**src/rtl/submem_loader_pkg.sv**
```systemverilog
// submem_loader_pkg
//   Shared types for the subcore data-memory loader.
//   - data_in        : one main-write lane into the subcore {addr, din, we}
//   - submem_state_t : loader FSM states
//   - SUBMEM_OP_*    : cmd_op encodings
package submem_loader_pkg;

  localparam int DMEM_ADDR_W    = 17;
  localparam int DATA_MEM_DEPTH = 1 << DMEM_ADDR_W;

  localparam logic SUBMEM_OP_WRITE = 1'b0;
  localparam logic SUBMEM_OP_READ  = 1'b1;

  typedef struct packed {
    logic [DMEM_ADDR_W-1:0] addr;
    logic [31:0]            din;
    logic                   we;
  } data_in;

  typedef enum logic [2:0] {
    IDLE,
    WAIT_HALT,
    WRITE,
    READ,
    DRAIN,
    DONE
  } submem_state_t;

endpackage

```
**src/rtl/submem_loader_rd_fifo.sv**
```systemverilog
// submem_rd_fifo
//   Synchronous FIFO holding fetched words until the read consumer takes them.
//   Ports:
//     clk, rst      clock, synchronous active-high reset
//     push, din     write side (ignored when full)
//     pop, dout     read side, dout is the head word (ignored when empty)
//     count         current occupancy
//     full, empty   occupancy flags
module submem_rd_fifo #(
  parameter  int DEPTH = 4,
  parameter  int WIDTH = 32,
  localparam int CNT_W = $clog2(DEPTH + 1),
  localparam int PTR_W = (DEPTH > 1) ? $clog2(DEPTH) : 1
) (
  input  logic             clk,
  input  logic             rst,
  input  logic             push,
  input  logic [WIDTH-1:0] din,
  input  logic             pop,
  output logic [WIDTH-1:0] dout,
  output logic [CNT_W-1:0] count,
  output logic             full,
  output logic             empty
);

  logic [WIDTH-1:0] mem_q [DEPTH];
  logic [WIDTH-1:0] mem_d [DEPTH];
  logic [PTR_W-1:0] wr_ptr_q, wr_ptr_d;
  logic [PTR_W-1:0] rd_ptr_q, rd_ptr_d;
  logic [CNT_W-1:0] count_q, count_d;
  logic             do_push, do_pop;

  function automatic logic [PTR_W-1:0] next_ptr(input logic [PTR_W-1:0] p);
    return (p == PTR_W'(DEPTH - 1)) ? '0 : p + PTR_W'(1);
  endfunction

  assign full  = (count_q == CNT_W'(DEPTH));
  assign empty = (count_q == '0);
  assign count = count_q;
  assign dout  = mem_q[rd_ptr_q];

  always_comb begin
    mem_d    = mem_q;
    wr_ptr_d = wr_ptr_q;
    rd_ptr_d = rd_ptr_q;
    count_d  = count_q;
    do_push  = push && !full;
    do_pop   = pop && !empty;
    if (do_push) begin
      mem_d[wr_ptr_q] = din;
      wr_ptr_d        = next_ptr(wr_ptr_q);
    end
    if (do_pop) begin
      rd_ptr_d = next_ptr(rd_ptr_q);
    end
    case ({do_push, do_pop})
      2'b10:   count_d = count_q + CNT_W'(1);
      2'b01:   count_d = count_q - CNT_W'(1);
      default: count_d = count_q;
    endcase
  end

  always_ff @(posedge clk) begin
    if (rst) begin
      mem_q    <= '{default: '0};
      wr_ptr_q <= '0;
      rd_ptr_q <= '0;
      count_q  <= '0;
    end else begin
      mem_q    <= mem_d;
      wr_ptr_q <= wr_ptr_d;
      rd_ptr_q <= rd_ptr_d;
      count_q  <= count_d;
    end
  end

endmodule

```
**src/rtl/submem_loader.sv**
```systemverilog
// submem_loader
//   Main-core-side engine for a subcore data memory. Block WRITEs go out
//   through the subcore main-write lanes (u = even word, l = odd word);
//   block READs hold the subcore interlock and walk its fetch port.
//   Ports:
//     clk, rst                          clock, synchronous active-high reset
//     cmd_valid/ready, cmd_op/base/len  block command (op 0=WRITE, 1=READ)
//     wr_valid/ready, wr_data           write beats, two words per beat
//     rd_valid/ready, rd_data           read words, one per handshake
//     done, busy                        completion pulse, command in flight
//     sub_halted                        subcore pipeline quiescent
//     sub_interlock                     stalls the subcore during READ
//     sub_fetch_addr/result             subcore fetch port
//     sub_u_wr, sub_l_wr                subcore main-write lanes
//   Optional: SUBMEM_RD_CHECKSUM_EN adds rd_csum, the wrapping sum of the
//   words returned by the current READ.
//
//   state     | meaning
//   IDLE      | cmd_ready, waiting for a command
//   WAIT_HALT | command latched, waiting for the subcore to go quiescent
//   WRITE     | taking write beats, one lane pair per beat
//   READ      | issuing fetches, throttled by FIFO credit
//   DRAIN     | all fetches issued, waiting for returns and FIFO to empty
//   DONE      | one-cycle done pulse
module submem_loader
  import submem_loader_pkg::*;
#(
  parameter int ADDR_W        = $clog2(DATA_MEM_DEPTH),
  parameter int LEN_W         = 16,
  parameter int FETCH_LAT     = 3,
  parameter int RD_FIFO_DEPTH = 4
) (
  input  logic              clk,
  input  logic              rst,
  input  logic              cmd_valid,
  output logic              cmd_ready,
  input  logic              cmd_op,
  input  logic [ADDR_W-1:0] cmd_base,
  input  logic [LEN_W-1:0]  cmd_len,
  input  logic              wr_valid,
  output logic              wr_ready,
  input  logic [63:0]       wr_data,
  output logic              rd_valid,
  input  logic              rd_ready,
  output logic [31:0]       rd_data,
  output logic              done,
  output logic              busy,
  input  logic              sub_halted,
  output logic              sub_interlock,
  output logic [31:0]       sub_fetch_addr,
  input  logic [31:0]       sub_fetch_result,
`ifdef SUBMEM_RD_CHECKSUM_EN
  output logic [31:0]       rd_csum,
`endif
  output data_in            sub_u_wr,
  output data_in            sub_l_wr
);

  localparam int FCNT_W = $clog2(RD_FIFO_DEPTH + 1);
  localparam int OCNT_W = $clog2(FETCH_LAT + 1);

  submem_state_t        state_q, state_d;
  logic                 op_q, op_d;
  logic [ADDR_W-1:0]    addr_q, addr_d;
  logic [LEN_W-1:0]     rem_q, rem_d;
  logic [ADDR_W-1:0]    fetch_addr_q, fetch_addr_d;
  logic [FETCH_LAT-1:0] pend_q, pend_d;
  logic [OCNT_W-1:0]    outst_q, outst_d;
  data_in               u_wr_q, u_wr_d;
  data_in               l_wr_q, l_wr_d;
`ifdef SUBMEM_RD_CHECKSUM_EN
  logic [31:0]          csum_q, csum_d;
`endif

  logic              issue;
  logic              push;
  logic              fifo_full, fifo_empty;
  logic [FCNT_W-1:0] fifo_count;

  submem_rd_fifo #(
    .DEPTH (RD_FIFO_DEPTH),
    .WIDTH (32)
  ) u_rd_fifo (
    .clk   (clk),
    .rst   (rst),
    .push  (push),
    .din   (sub_fetch_result),
    .pop   (rd_ready),
    .dout  (rd_data),
    .count (fifo_count),
    .full  (fifo_full),
    .empty (fifo_empty)
  );

  // A fetch result is valid FETCH_LAT cycles after its address is driven;
  // only slots that carried a real issue reach the FIFO.
  assign push = pend_q[FETCH_LAT-1];

  assign rd_valid       = !fifo_empty;
  assign cmd_ready      = (state_q == IDLE);
  assign done           = (state_q == DONE);
  assign busy           = (state_q != IDLE) && (state_q != DONE);
  assign sub_interlock  = (state_q == READ) || (state_q == DRAIN);
  assign sub_fetch_addr = 32'(issue ? addr_q : fetch_addr_q);
  assign sub_u_wr       = u_wr_q;
  assign sub_l_wr       = l_wr_q;
`ifdef SUBMEM_RD_CHECKSUM_EN
  assign rd_csum        = csum_q;
`endif

  always_comb begin
    state_d      = state_q;
    op_d         = op_q;
    addr_d       = addr_q;
    rem_d        = rem_q;
    fetch_addr_d = fetch_addr_q;
    u_wr_d       = u_wr_q;
    u_wr_d.we    = 1'b0;
    l_wr_d       = l_wr_q;
    l_wr_d.we    = 1'b0;
    wr_ready     = 1'b0;
    // Credit counts in-flight fetches plus stored words, so the FIFO can
    // never be asked to take a word it has no room for.
    issue        = (state_q == READ) && (rem_q != '0) && !fifo_full &&
                   (int'(outst_q) + int'(fifo_count) < RD_FIFO_DEPTH);
    pend_d       = pend_q << 1;
    pend_d[0]    = issue;
    outst_d      = outst_q + OCNT_W'(issue) - OCNT_W'(push);
`ifdef SUBMEM_RD_CHECKSUM_EN
    csum_d       = push ? csum_q + sub_fetch_result : csum_q;
`endif

    case (state_q)
      IDLE: begin
        if (cmd_valid) begin
          op_d    = cmd_op;
          addr_d  = cmd_base;
          rem_d   = cmd_len;
          state_d = (cmd_len == '0) ? DONE : WAIT_HALT;
`ifdef SUBMEM_RD_CHECKSUM_EN
          csum_d  = '0;
`endif
        end
      end
      WAIT_HALT: begin
        if (sub_halted) begin
          state_d = (op_q == SUBMEM_OP_READ) ? READ : WRITE;
        end
      end
      WRITE: begin
        wr_ready = (rem_q != '0);
        if (wr_valid && wr_ready) begin
          u_wr_d.addr = addr_q;
          u_wr_d.din  = wr_data[31:0];
          u_wr_d.we   = 1'b1;
          l_wr_d.addr = addr_q + ADDR_W'(1);
          l_wr_d.din  = wr_data[63:32];
          l_wr_d.we   = (rem_q >= LEN_W'(2));
          addr_d      = addr_q + ADDR_W'(2);
          rem_d       = (rem_q >= LEN_W'(2)) ? rem_q - LEN_W'(2) : '0;
          if (rem_q <= LEN_W'(2)) begin
            state_d = DONE;
          end
        end
      end
      READ: begin
        if (issue) begin
          fetch_addr_d = addr_q;
          addr_d       = addr_q + ADDR_W'(1);
          rem_d        = rem_q - LEN_W'(1);
          if (rem_q == LEN_W'(1)) begin
            state_d = DRAIN;
          end
        end
      end
      DRAIN: begin
        if ((outst_q == '0) && fifo_empty) begin
          state_d = DONE;
        end
      end
      DONE: begin
        state_d = IDLE;
      end
      default: begin
        state_d = IDLE;
      end
    endcase
  end

  always_ff @(posedge clk) begin
    if (rst) begin
      state_q      <= IDLE;
      op_q         <= SUBMEM_OP_WRITE;
      addr_q       <= '0;
      rem_q        <= '0;
      fetch_addr_q <= '0;
      pend_q       <= '0;
      outst_q      <= '0;
      u_wr_q       <= '0;
      l_wr_q       <= '0;
`ifdef SUBMEM_RD_CHECKSUM_EN
      csum_q       <= '0;
`endif
    end else begin
      state_q      <= state_d;
      op_q         <= op_d;
      addr_q       <= addr_d;
      rem_q        <= rem_d;
      fetch_addr_q <= fetch_addr_d;
      pend_q       <= pend_d;
      outst_q      <= outst_d;
      u_wr_q       <= u_wr_d;
      l_wr_q       <= l_wr_d;
`ifdef SUBMEM_RD_CHECKSUM_EN
      csum_q       <= csum_d;
`endif
    end
  end

endmodule

```
**config.mk**
```make
export PLATFORM = ihp-sg13g2
export DESIGN_NAME = submem_loader
export DESIGN_NICKNAME = d
export VERILOG_FILES = /design/src/rtl/submem_loader_pkg.sv /design/src/rtl/submem_loader_rd_fifo.sv /design/src/rtl/submem_loader.sv
export SDC_FILE = /design/constraint.sdc
export NUM_CORES = 1
export LEC_CHECK = 0
export ABC_AREA = 1
export BUFFER_PORTS_ARGS = -buffer_cell sg13g2_buf_4
export CORE_MARGIN = 24
export CORE_UTILIZATION = 45
export DETAILED_ROUTE_END_ITERATION = 8
export PLACE_DENSITY = 0.75
export SKIP_CTS_REPAIR_TIMING = 1
export SYNTH_ARGS = -nofsm -noshare
export SYNTH_HDL_FRONTEND = slang
export SYNTH_SLANG_ARGS = --single-unit
```
**constraint.sdc**
```tcl
create_clock -name clk -period 3.4 [get_ports clk]
set_clock_uncertainty 0.05 [all_clocks]
set_input_delay 0.51 -clock clk [delete_from_list [all_inputs] [get_ports clk]]
set_output_delay 0.51 -clock clk [all_outputs]
set_load 0.02 [all_outputs]
```
Word-level counts from Yosys, hierarchy flattened
Index checks and enable logic that the tools add are counted.
- add/sub/neg operators: 11
- $mul: 0
- div/mod/pow operators: 0
- magnitude comparators: 6
- equal/unequal tests: 19
- shift-type cells: 0
- muxes and demuxes: 31
- bitwise operators: 4
- reduce and logical (&&, ||, !) cells: 27
- operator list (operator ; number):
    128-bit bitwise mux ; 1
    32-bit two-way mux ; 3
    17-bit two-way mux ; 4
    32-bit binary-select mux with 2-bit select ; 1
    32-bit demux with 2-bit select ; 1
    16-bit two-way mux ; 4
    17-bit case mux with 3 select lines ; 1
    16-bit case mux with 3 select lines ; 1
    3-bit two-way mux ; 8
    17-bit by 1-bit adder with 17-bit output, second input constant ; 1
    17-bit by 2-bit adder with 17-bit output, second input constant ; 1
    16-bit by 1-bit equality test with 1-bit output, second input constant ; 1
    16-bit by 2-bit >= comparator with 1-bit output, second input constant ; 1
    16-bit by 2-bit <= comparator with 1-bit output, second input constant ; 1
    16-bit logical NOT ; 1
    16-bit nonzero test ; 1
    16-bit by 1-bit subtractor with 16-bit output, second input constant ; 1
    16-bit by 2-bit subtractor with 16-bit output, second input constant ; 1
    3-bit case mux with 5 select lines ; 1
    2-bit != test, second input constant ; 5
    3-bit equality test, second input constant ; 3
    1-bit logical AND ; 9
    7-bit AND reduction ; 1
    2-bit equality test, second input constant ; 3
    29 further kinds ; 43
- register bits after elaboration: 294
- bits in latches: 0
- bits in writable memories: 0
- ROM bits: 0
- bits of input ports: 136
- output and inout bits: 170
- logic and storage cells: 118
- memories: 0

Depth between registers and ports, before layout
Gate-level depths: netlist of run 1.
- depth after elaboration: 6
- gate-level depth with buffers: 14
- gate-level depth less buffers: 12

Modules after synthesis
Synthesis of run 1 repeated with hierarchy kept, for this count alone.
- cells, all modules: 1876
- area total of the unflattened synthesis: 29085.0 um2
- by module, submodules not included (module ; instances ; cells each ; area an instance (um2) ; sequential area each (um2)):
    submem_loader ; 1 ; 1080 ; 15777.6 ; 7789.2
    submem_rd_fifo ; 1 ; 796 ; 13307.4 ; 6613.5

Least setup slack after synthesis of run 1
OpenSTA, ideal clock, no wires.
- kind: register to output
- start point: reg rem_q[0]
- end point: out sub_fetch_addr[0]
- arrival: 1.136 ns
- required time: 2.840 ns
- setup slack: 1.704 ns
- cell stages (with the launch flop): 12
- buffers on the path: 3
- cell sequence: dfrbpq_1 -> buf_8 -> nor2_2 -> nand2_2 -> nor2_2 -> nand3_1 -> nand2_2 -> buf_8 -> buf_2 -> nor2_1 -> a21oi_1 -> inv_1
- cells in the longest elaborated chain, start to end: 5
- ends and longest elaborated chain (item ; line ; source):
    start, declared ; submem_loader.sv:65 ; logic [LEN_W-1:0] rem_q, rem_d;
    start signal, assigned ; submem_loader.sv:208 ; rem_q <= rem_d;
    16-bit nonzero test ; submem_loader.sv:124 ; issue = (state_q == READ) && (rem_q != '0) && !fifo_full &&
    1-bit logical AND (3 in a row) ; submem_loader.sv:124 ;
    17-bit two-way mux ; submem_loader.sv:104 ; assign sub_fetch_addr = 32'(issue ? addr_q : fetch_addr_q);
    end, declared ; submem_loader.sv:50 ; output logic [31:0] sub_fetch_addr,
Every way passes these cells.

Final worst setup path of run 1
- start point: reg rem_q[2]
- end point: out sub_fetch_addr[10]
The elaborated chain is that of the path after synthesis.

==> impl_metrics.tcl, run 1 <==
set metrics [dict create \
    syn2layout_area_growth_pct 29.7 \
    cp-end-kind "output port" \
    fp-row-count 64 \
    synth_cell_type_count 36 \
    numClockSinks 294 \
    path_cells "nor2_2, nand2_2, nor2_2, nand3_1, nand2_2, buf_1, buf_1, buf_1, nor2_1, a21oi_1, inv_1, buf_4" \
    nNetsFinal 2639 \
    rsz0062_at_grt "no" \
    drv_fanout 0 \
    r2r_end "sub_u_wr[31]" \
    worstPathMaxFanout 8 \
    slew-limit-headroom_pct 75.0 \
    grt-ovfl-total 0 \
    leakagePower_nw 1720 \
    ys_ff_latch 294 \
    cp.required_ns 2.84 \
    clock_latency_ns 0.31 \
    yosysSeqAreaShare_pct 52.4 \
    globalRouteTotalUtil_pct 9.60 \
    die_h_um 295 \
    avgViaCountPerCell 5.54 \
    whs_path_depth 1 \
    dp_hpwl_um 53000 \
    synth.avg_cell_area_um2 14.9 \
    setup_tns_ns 0 \
    place_ws_ns 1.07 \
    wl_um 65100 \
    finalCritPeriodShare_pct 79.4 \
    fp.dieW_um 295 \
    drive_above_1_share_pct 14.9 \
    netlist_area_um2 27500 \
    fillers 3156 \
    num_vias 13875 \
    grt_pass1_wl_um 98600 \
    ios 306 \
    p_per_area_nw_per_um2 302 \
    ir_drop_uv 7430 \
    htree_levels 3 \
    cts_buffers 46 \
    wl_per_cell_um 26.0 \
    cpPeakStageDelay_ns 0.24 \
    p_int_mw 8.01 \
    first_global_vias 14091 \
    fmax_ghz 0.370 \
    stdcell_area_um2 35600 \
    status "completed" \
    pwr-share-seq_pct 50.9 \
    clkPwrFrac_pct 27.2 \
    reg2reg_depth 12 \
    hold_viol 0 \
    mostFrequentLayoutCells "349 x a21oi_1, 294 x dfrbpq_1, 294 x tiehi" \
    min-delay-start "pend_q[0]" \
    antenna_found_initial 0 \
    n_tap_cell 0 \
    first_iter_violations 845 \
    dr.pass1.iters 4 \
    fin_hold_ws_ns 0.205 \
    switching_share_pct 25.6 \
    route.detailed.drc 0 \
    final_common_cell "a21oi_1" \
    die-area_um2 87100 \
    fp.coreArea_um2 59700 \
    cap_violations 0 \
    synthCells 1840 \
    ys_warn_count 1 \
    rrSetupSlack_ns 1.20 \
    drv_slew 0 \
    n_antenna_cell 0 \
    fin_ws_ns 0.700 \
    tightest_slew_ns 0.626 \
    power_frac_comb_pct 22.0 \
    worstHoldEndpoint "pend_q[1]" \
    slowest_stage "nand3_1" \
    p_sw_mw 2.76 \
    critical_path_class "flip-flop to output port" \
    hold_path.class "flip-flop to flip-flop" \
    cts_tree "done" \
    arrival_ns 2.14 \
    clockBufferDepth 3 \
    crit_top_cell "buf_1" \
    place.gp.congestion 0.576 \
    io_buffers 290 \
    setup_viol 0 \
    reg2reg_from "rem_q[2]" \
    start_kind "flip-flop" \
    clk_pin_slew_ns 0.03 \
    cts-root-buf "buf_8" \
    initial_core_util_pct 46.0 \
    dpl_cell_area_um2 33600 \
    final_antenna_net_count 0 \
    fin_crit_ns 2.70 \
    grt_max_degree 9 \
]
## flip-flops by register name, summed over array words and instances, names as in the netlist
name	cells
addr_q	17
fetch_addr_q	17
op_q	1
outst_q	2
pend_q	3
rem_q	16
state_q	3
sub_l_wr	50
sub_u_wr	50
u_rd_fifo.count	3
u_rd_fifo.mem_q	128
u_rd_fifo.rd_ptr_q	2
u_rd_fifo.wr_ptr_q	2
## worst max-delay path by stage
stage                         from                 end  slack (ns)  cells past startpoint
final                     rem_q[2]  sub_fetch_addr[10]        0.70                     12
after global routing      rem_q[0]  sub_fetch_addr[10]        0.53                     12
after CTS                 rem_q[0]  sub_fetch_addr[10]        0.71                     12
after detailed placement  rem_q[2]  sub_fetch_addr[10]        1.07                     12
after global placement    rem_q[2]   sub_fetch_addr[2]        1.15                     12
after floorplan           rem_q[0]   sub_fetch_addr[0]        1.70                     11
## power groups by stage
stage	Clock (mW)	Sequential, mW	Combinational, mW
floorplan	0	5.51	1.62
global placement	0	5.50	2.30
detailed placement	0	5.52	2.34
CTS	2.96	5.48	2.35
global route	3.09	5.52	2.61
finish	2.92	5.48	2.36
## layout make-up
type                    instances  area, µm²  share of cell area (%)
clock buffers                  49       2030                    5.69
clock inverters                 1       7.26                  0.0204
inverters                     245       1340                    3.77
multi-input cells            1147      10200                    28.5
flip-flops and latches        294      14400                    40.4
tie cells                     309       2240                    6.29
repair buffers                460       5450                    15.3
## layer usage
metal,vias up,track usage [%],wire length [µm]
Metal5,-,0,0
Metal1,7306,-,-
Metal4,0,0.397,2040
Metal3,318,15.3,29100
Metal2,6251,23.6,33900
## cell usage after synthesis, drive strengths merged
| library cell | n | area [µm²] |
|---|---|---|
| nand2b | 4 | 41.7 |
| xor2 | 3 | 43.5 |
| nand3 | 43 | 390 |
| inv | 245 | 1340 |
| nand2 | 207 | 1550 |
| a221oi | 4 | 58.1 |
| and3 | 1 | 12.7 |
| tielo | 1 | 7.26 |
| buf | 152 | 1550 |
| a22oi | 41 | 445 |
| a21o | 2 | 25.4 |
| nor2 | 128 | 962 |
| o21ai | 265 | 2400 |
| dfrbpq | 294 | 14400 |
| or2 | 1 | 9.07 |
| nor4 | 4 | 43.5 |
| nor2b | 29 | 274 |
| and2 | 8 | 72.6 |
| tiehi | 1 | 7.26 |
| nor3 | 34 | 323 |
| nand3b | 3 | 38.1 |
| nand4 | 1 | 10.9 |
| xnor2 | 19 | 276 |
| a21oi | 350 | 3180 |
## through the flow
| stage | power, mW | util (%) | std cells |
|---|---|---|---|
| floorplan | 7.12 | - | 2147 |
| global placement | 7.79 | 56.3 | 2455 |
| detailed placement | 7.86 | 56.3 | 2455 |
| CTS | 10.8 | 59.7 | 2505 |
| global route | 11.2 | 59.7 | 2505 |
| finish | 10.8 | 59.7 | 2505 |
## logic make-up (layout without fill, tap and decap cells)
| logic type | count (synthesis) | count (layout) | synth area share, % |
|---|---|---|---|
| AOI/OAI and AO/OA | 662 | 662 | 22.3 |
| xor gates and xnor gates | 22 | 22 | 1.16 |
| buffers and inverters | 397 | 755 | 10.5 |
| DFF | 294 | 294 | 52.4 |
| other | 2 | 309 | 0.0528 |
| and+or+nand+nor | 463 | 463 | 13.6 |
## worst max-delay path, delay by kind of cell, from the launching register on
| kind | cells | cell delay (ns) |
|---|---|---|
| buffers and inverters | 5 | 0.66 |
| DFF | 1 | 0.21 |
| and+or+nand+nor | 6 | 0.88 |
| AOI/OAI and AO/OA | 1 | 0.10 |
No activity file was read; power rests on OpenSTA's default activity.
==> run 2: changes to the inputs <==
--- a/config.mk
+++ b/config.mk
@@ -5,12 +5,12 @@
 export SDC_FILE = /design/constraint.sdc
 export NUM_CORES = 1
 export LEC_CHECK = 0
-export ABC_AREA = 1
+export ABC_AREA = 0
 export BUFFER_PORTS_ARGS = -buffer_cell sg13g2_buf_4
 export CORE_MARGIN = 24
 export CORE_UTILIZATION = 45
 export DETAILED_ROUTE_END_ITERATION = 8
-export PLACE_DENSITY = 0.75
+export PLACE_DENSITY = 0.77
 export SKIP_CTS_REPAIR_TIMING = 1
 export SYNTH_ARGS = -nofsm -noshare
 export SYNTH_HDL_FRONTEND = slang
==> constraint.sdc (replaced) <==
create_clock -name clk -period 2.25 [get_ports clk]
set_clock_uncertainty 0.05 [all_clocks]
set_input_delay 0.3375 -clock clk [delete_from_list [all_inputs] [get_ports clk]]
set_output_delay 0.3375 -clock clk [all_outputs]
set_load 0.02 [all_outputs]
==> impl_metrics.tcl, run 2 <==
set metrics [dict create \
    cpPeakStageDelay_ns 0.28 \
    fp.coreArea_um2 59900 \
    clk_pin_slew_ns 0.03 \
    die_h_um 296 \
    wl_um 65500 \
    netlist_area_um2 27600 \
    grt_busiest_layer "Metal2" \
    numClockSinks 294 \
    initial_core_util_pct 46.1 \
    die-area_um2 87500 \
    cp.required_ns 1.86 \
    critical_path_class "flip-flop to output port" \
    ys_ff_latch 294 \
    route.detailed.drc 0 \
    worstPathMaxFanout 8 \
    avgViaCountPerCell 5.57 \
    synth_flop_cell "dfrbpq_1" \
    drive_above_1_share_pct 17.1 \
    p_per_area_nw_per_um2 447 \
    fillers 3112 \
    first_iter_violations 598 \
    grt_max_degree 9 \
    use_metal2_pct 21.9 \
    syn2layout_area_growth_pct 30.3 \
    fin_util_pct 60.1 \
    drv_slew 0 \
    rsz0062_at_grt "no" \
    finalCritPeriodShare_pct 91.5 \
    synth.avg_cell_area_um2 16.7 \
    hold_path.class "input pin to flip-flop" \
    drv_fanout 0 \
    synthCells 1657 \
    mostFrequentLayoutCells "445 x nand2_1, 301 x buf_4, 294 x dfrbpq_1, 294 x tiehi, 245 x a21oi_1" \
    status "completed" \
    ys_warn_count 1 \
    dp_hpwl_um 53100 \
    cp-end-kind "output port" \
    first_global_vias 13801 \
    grt_use_metal3_pct 16.7 \
    final_common_cell "nand2_1" \
    wl_per_cell_um 28.0 \
    grt_pass1_wl_um 99300 \
    tightest_slew_ns 0.531 \
    fmax_ghz 0.486 \
    synth_cell_type_count 39 \
    path_cells "nor4_1, and4_1, nor3_2, buf_2, mux2_1, buf_4" \
    largest_reg_flops 128 \
    hold_viol 0 \
    synth_top_area_share_pct 52.1 \
    top_register "u_rd_fifo.mem_q" \
    setup_viol 0 \
    n_tap_cell 0 \
    grt-ovfl-total 0 \
    num_vias 13040 \
    synth_common_cells "445 x nand2_1, 294 x dfrbpq_1, 245 x a21oi_1" \
    cts_tree "done" \
    cts_buffers 46 \
    fp-row-count 64 \
    n_antenna_cell 0 \
    place.gp.congestion 0.622 \
    start_kind "flip-flop" \
    synthTopCellsByArea "dfrbpq_1 52%, nand2_1 12%, a21oi_1 8.0%, mux4_1 4.4%, buf_1 2.8%" \
    globalRoutemetal4Util_pct 0.164 \
    nNetsFinal 2475 \
    yosysSeqAreaShare_pct 52.1 \
    final_antenna_net_count 0 \
    ir_drop_uv 26400 \
    cts-root-buf "buf_8" \
    clockBufferDepth 3 \
    clock_latency_ns 0.31 \
    htree_levels 3 \
    arrival_ns 1.67 \
    synthMostInstantiatedCell "nand2_1" \
    leakagePower_nw 1710 \
    fp.dieW_um 296 \
    cap_violations 0 \
    instances_no_fill 2341 \
    io_buffers 290 \
    fin_crit_ns 2.06 \
    ios 306 \
    synth_top_cell_by_area "dfrbpq_1" \
    slew-limit-headroom_pct 78.8 \
    antenna_found_initial 0 \
    slowest_stage "nor4_1" \
    dr.pass1.iters 5 \
    globalRouteTotalUtil_pct 9.58 \
    place_inst 2284 \
]
run 2: changes by cell type after synthesis, sizes merged, moves of 24 or more:
cell,before,now
a22oi,41,8
nor2,128,84
and2,8,37
nand2,207,445
mux4,0,32
a21o,2,26
a21oi,350,264
nand2b,4,28
o21ai,265,49
inv,245,36
run 2: logic make-up (layout without fill, tap and decap cells):
kind of cell	after synthesis	in the layout	share of synthesized area [%]
XOR/XNOR	29	29	1.52
flip-flops	294	294	52.1
multiplexers	53	53	5.79
AND/OR/NAND/NOR	718	718	20.9
AO/OA/AOI/OAI	359	359	12.8
buffers and inverters	202	579	6.85
other	2	309	0.0525
run 2: final timing paths:
| check | cells past startpoint | from | to | slack, ns |
|---|---|---|---|---|
| setup / recovery | 6 | rem_q[6] | sub_fetch_addr[15] | 0.19 |
| hold / removal | 3 | wr_data[16] | sub_u_wr[17] | 0.15 |
| setup reg to reg | 10 | rem_q[6] | addr_q[5] | 0.20 |
| hold reg to reg | 1 | pend_q[1] | pend_q[2] | 0.21 |
run 2: per-layer routing:
metal	wire, µm	vias to the layer above
Metal5	0	-
Metal1	-	6868
Metal3	32100	258
Metal4	1300	0
Metal2	32200	5914
run 2: power by group:
group	total (mW)	switching, mW	internal, mW
combinational	3.70	2.03	1.67
clock	4.41	1.54	2.87
sequential	8.00	0.303	7.69
run 2: through the flow:
step / hold WS (ns) / cell area [µm²] / setup TNS (ns) / worst slack (ns) / power (mW)
4_1_cts: 0.112 / 36000 / -4.57 / -0.328 / 16.1
5_1_grt: 0.112 / 36000 / 0 / 0.0112 / 16.7
3_3_place_gp: 0.199 / 33900 / 0 / 0.0855 / 11.6
6_report: 0.149 / 36000 / 0 / 0.192 / 16.1
2_1_floorplan: 0.196 / 29900 / 0 / 0.680 / 10.8
3_5_place_dp: 0.202 / 33900 / 0 / 0.0383 / 11.7
run 2: cell type report:
type	instances	area [µm²]	area share (%)
Tie cell	309	2240	6.22
Inverter	36	198	0.549
Multi-Input combinational cell	1159	11300	31.5
Sequential cell	294	14400	40.0
Timing Repair Buffer	493	5810	16.1
Clock inverter	1	7.26	0.0201
Clock buffer	49	2030	5.62
run 2: critical path: cells and delay by family (launching register included):
| kind | cells | cell delay [ns] |
|---|---|---|
| flip-flops | 1 | 0.21 |
| AND/OR/NAND/NOR | 3 | 0.67 |
| multiplexers | 1 | 0.18 |
| buffers and inverters | 2 | 0.30 |
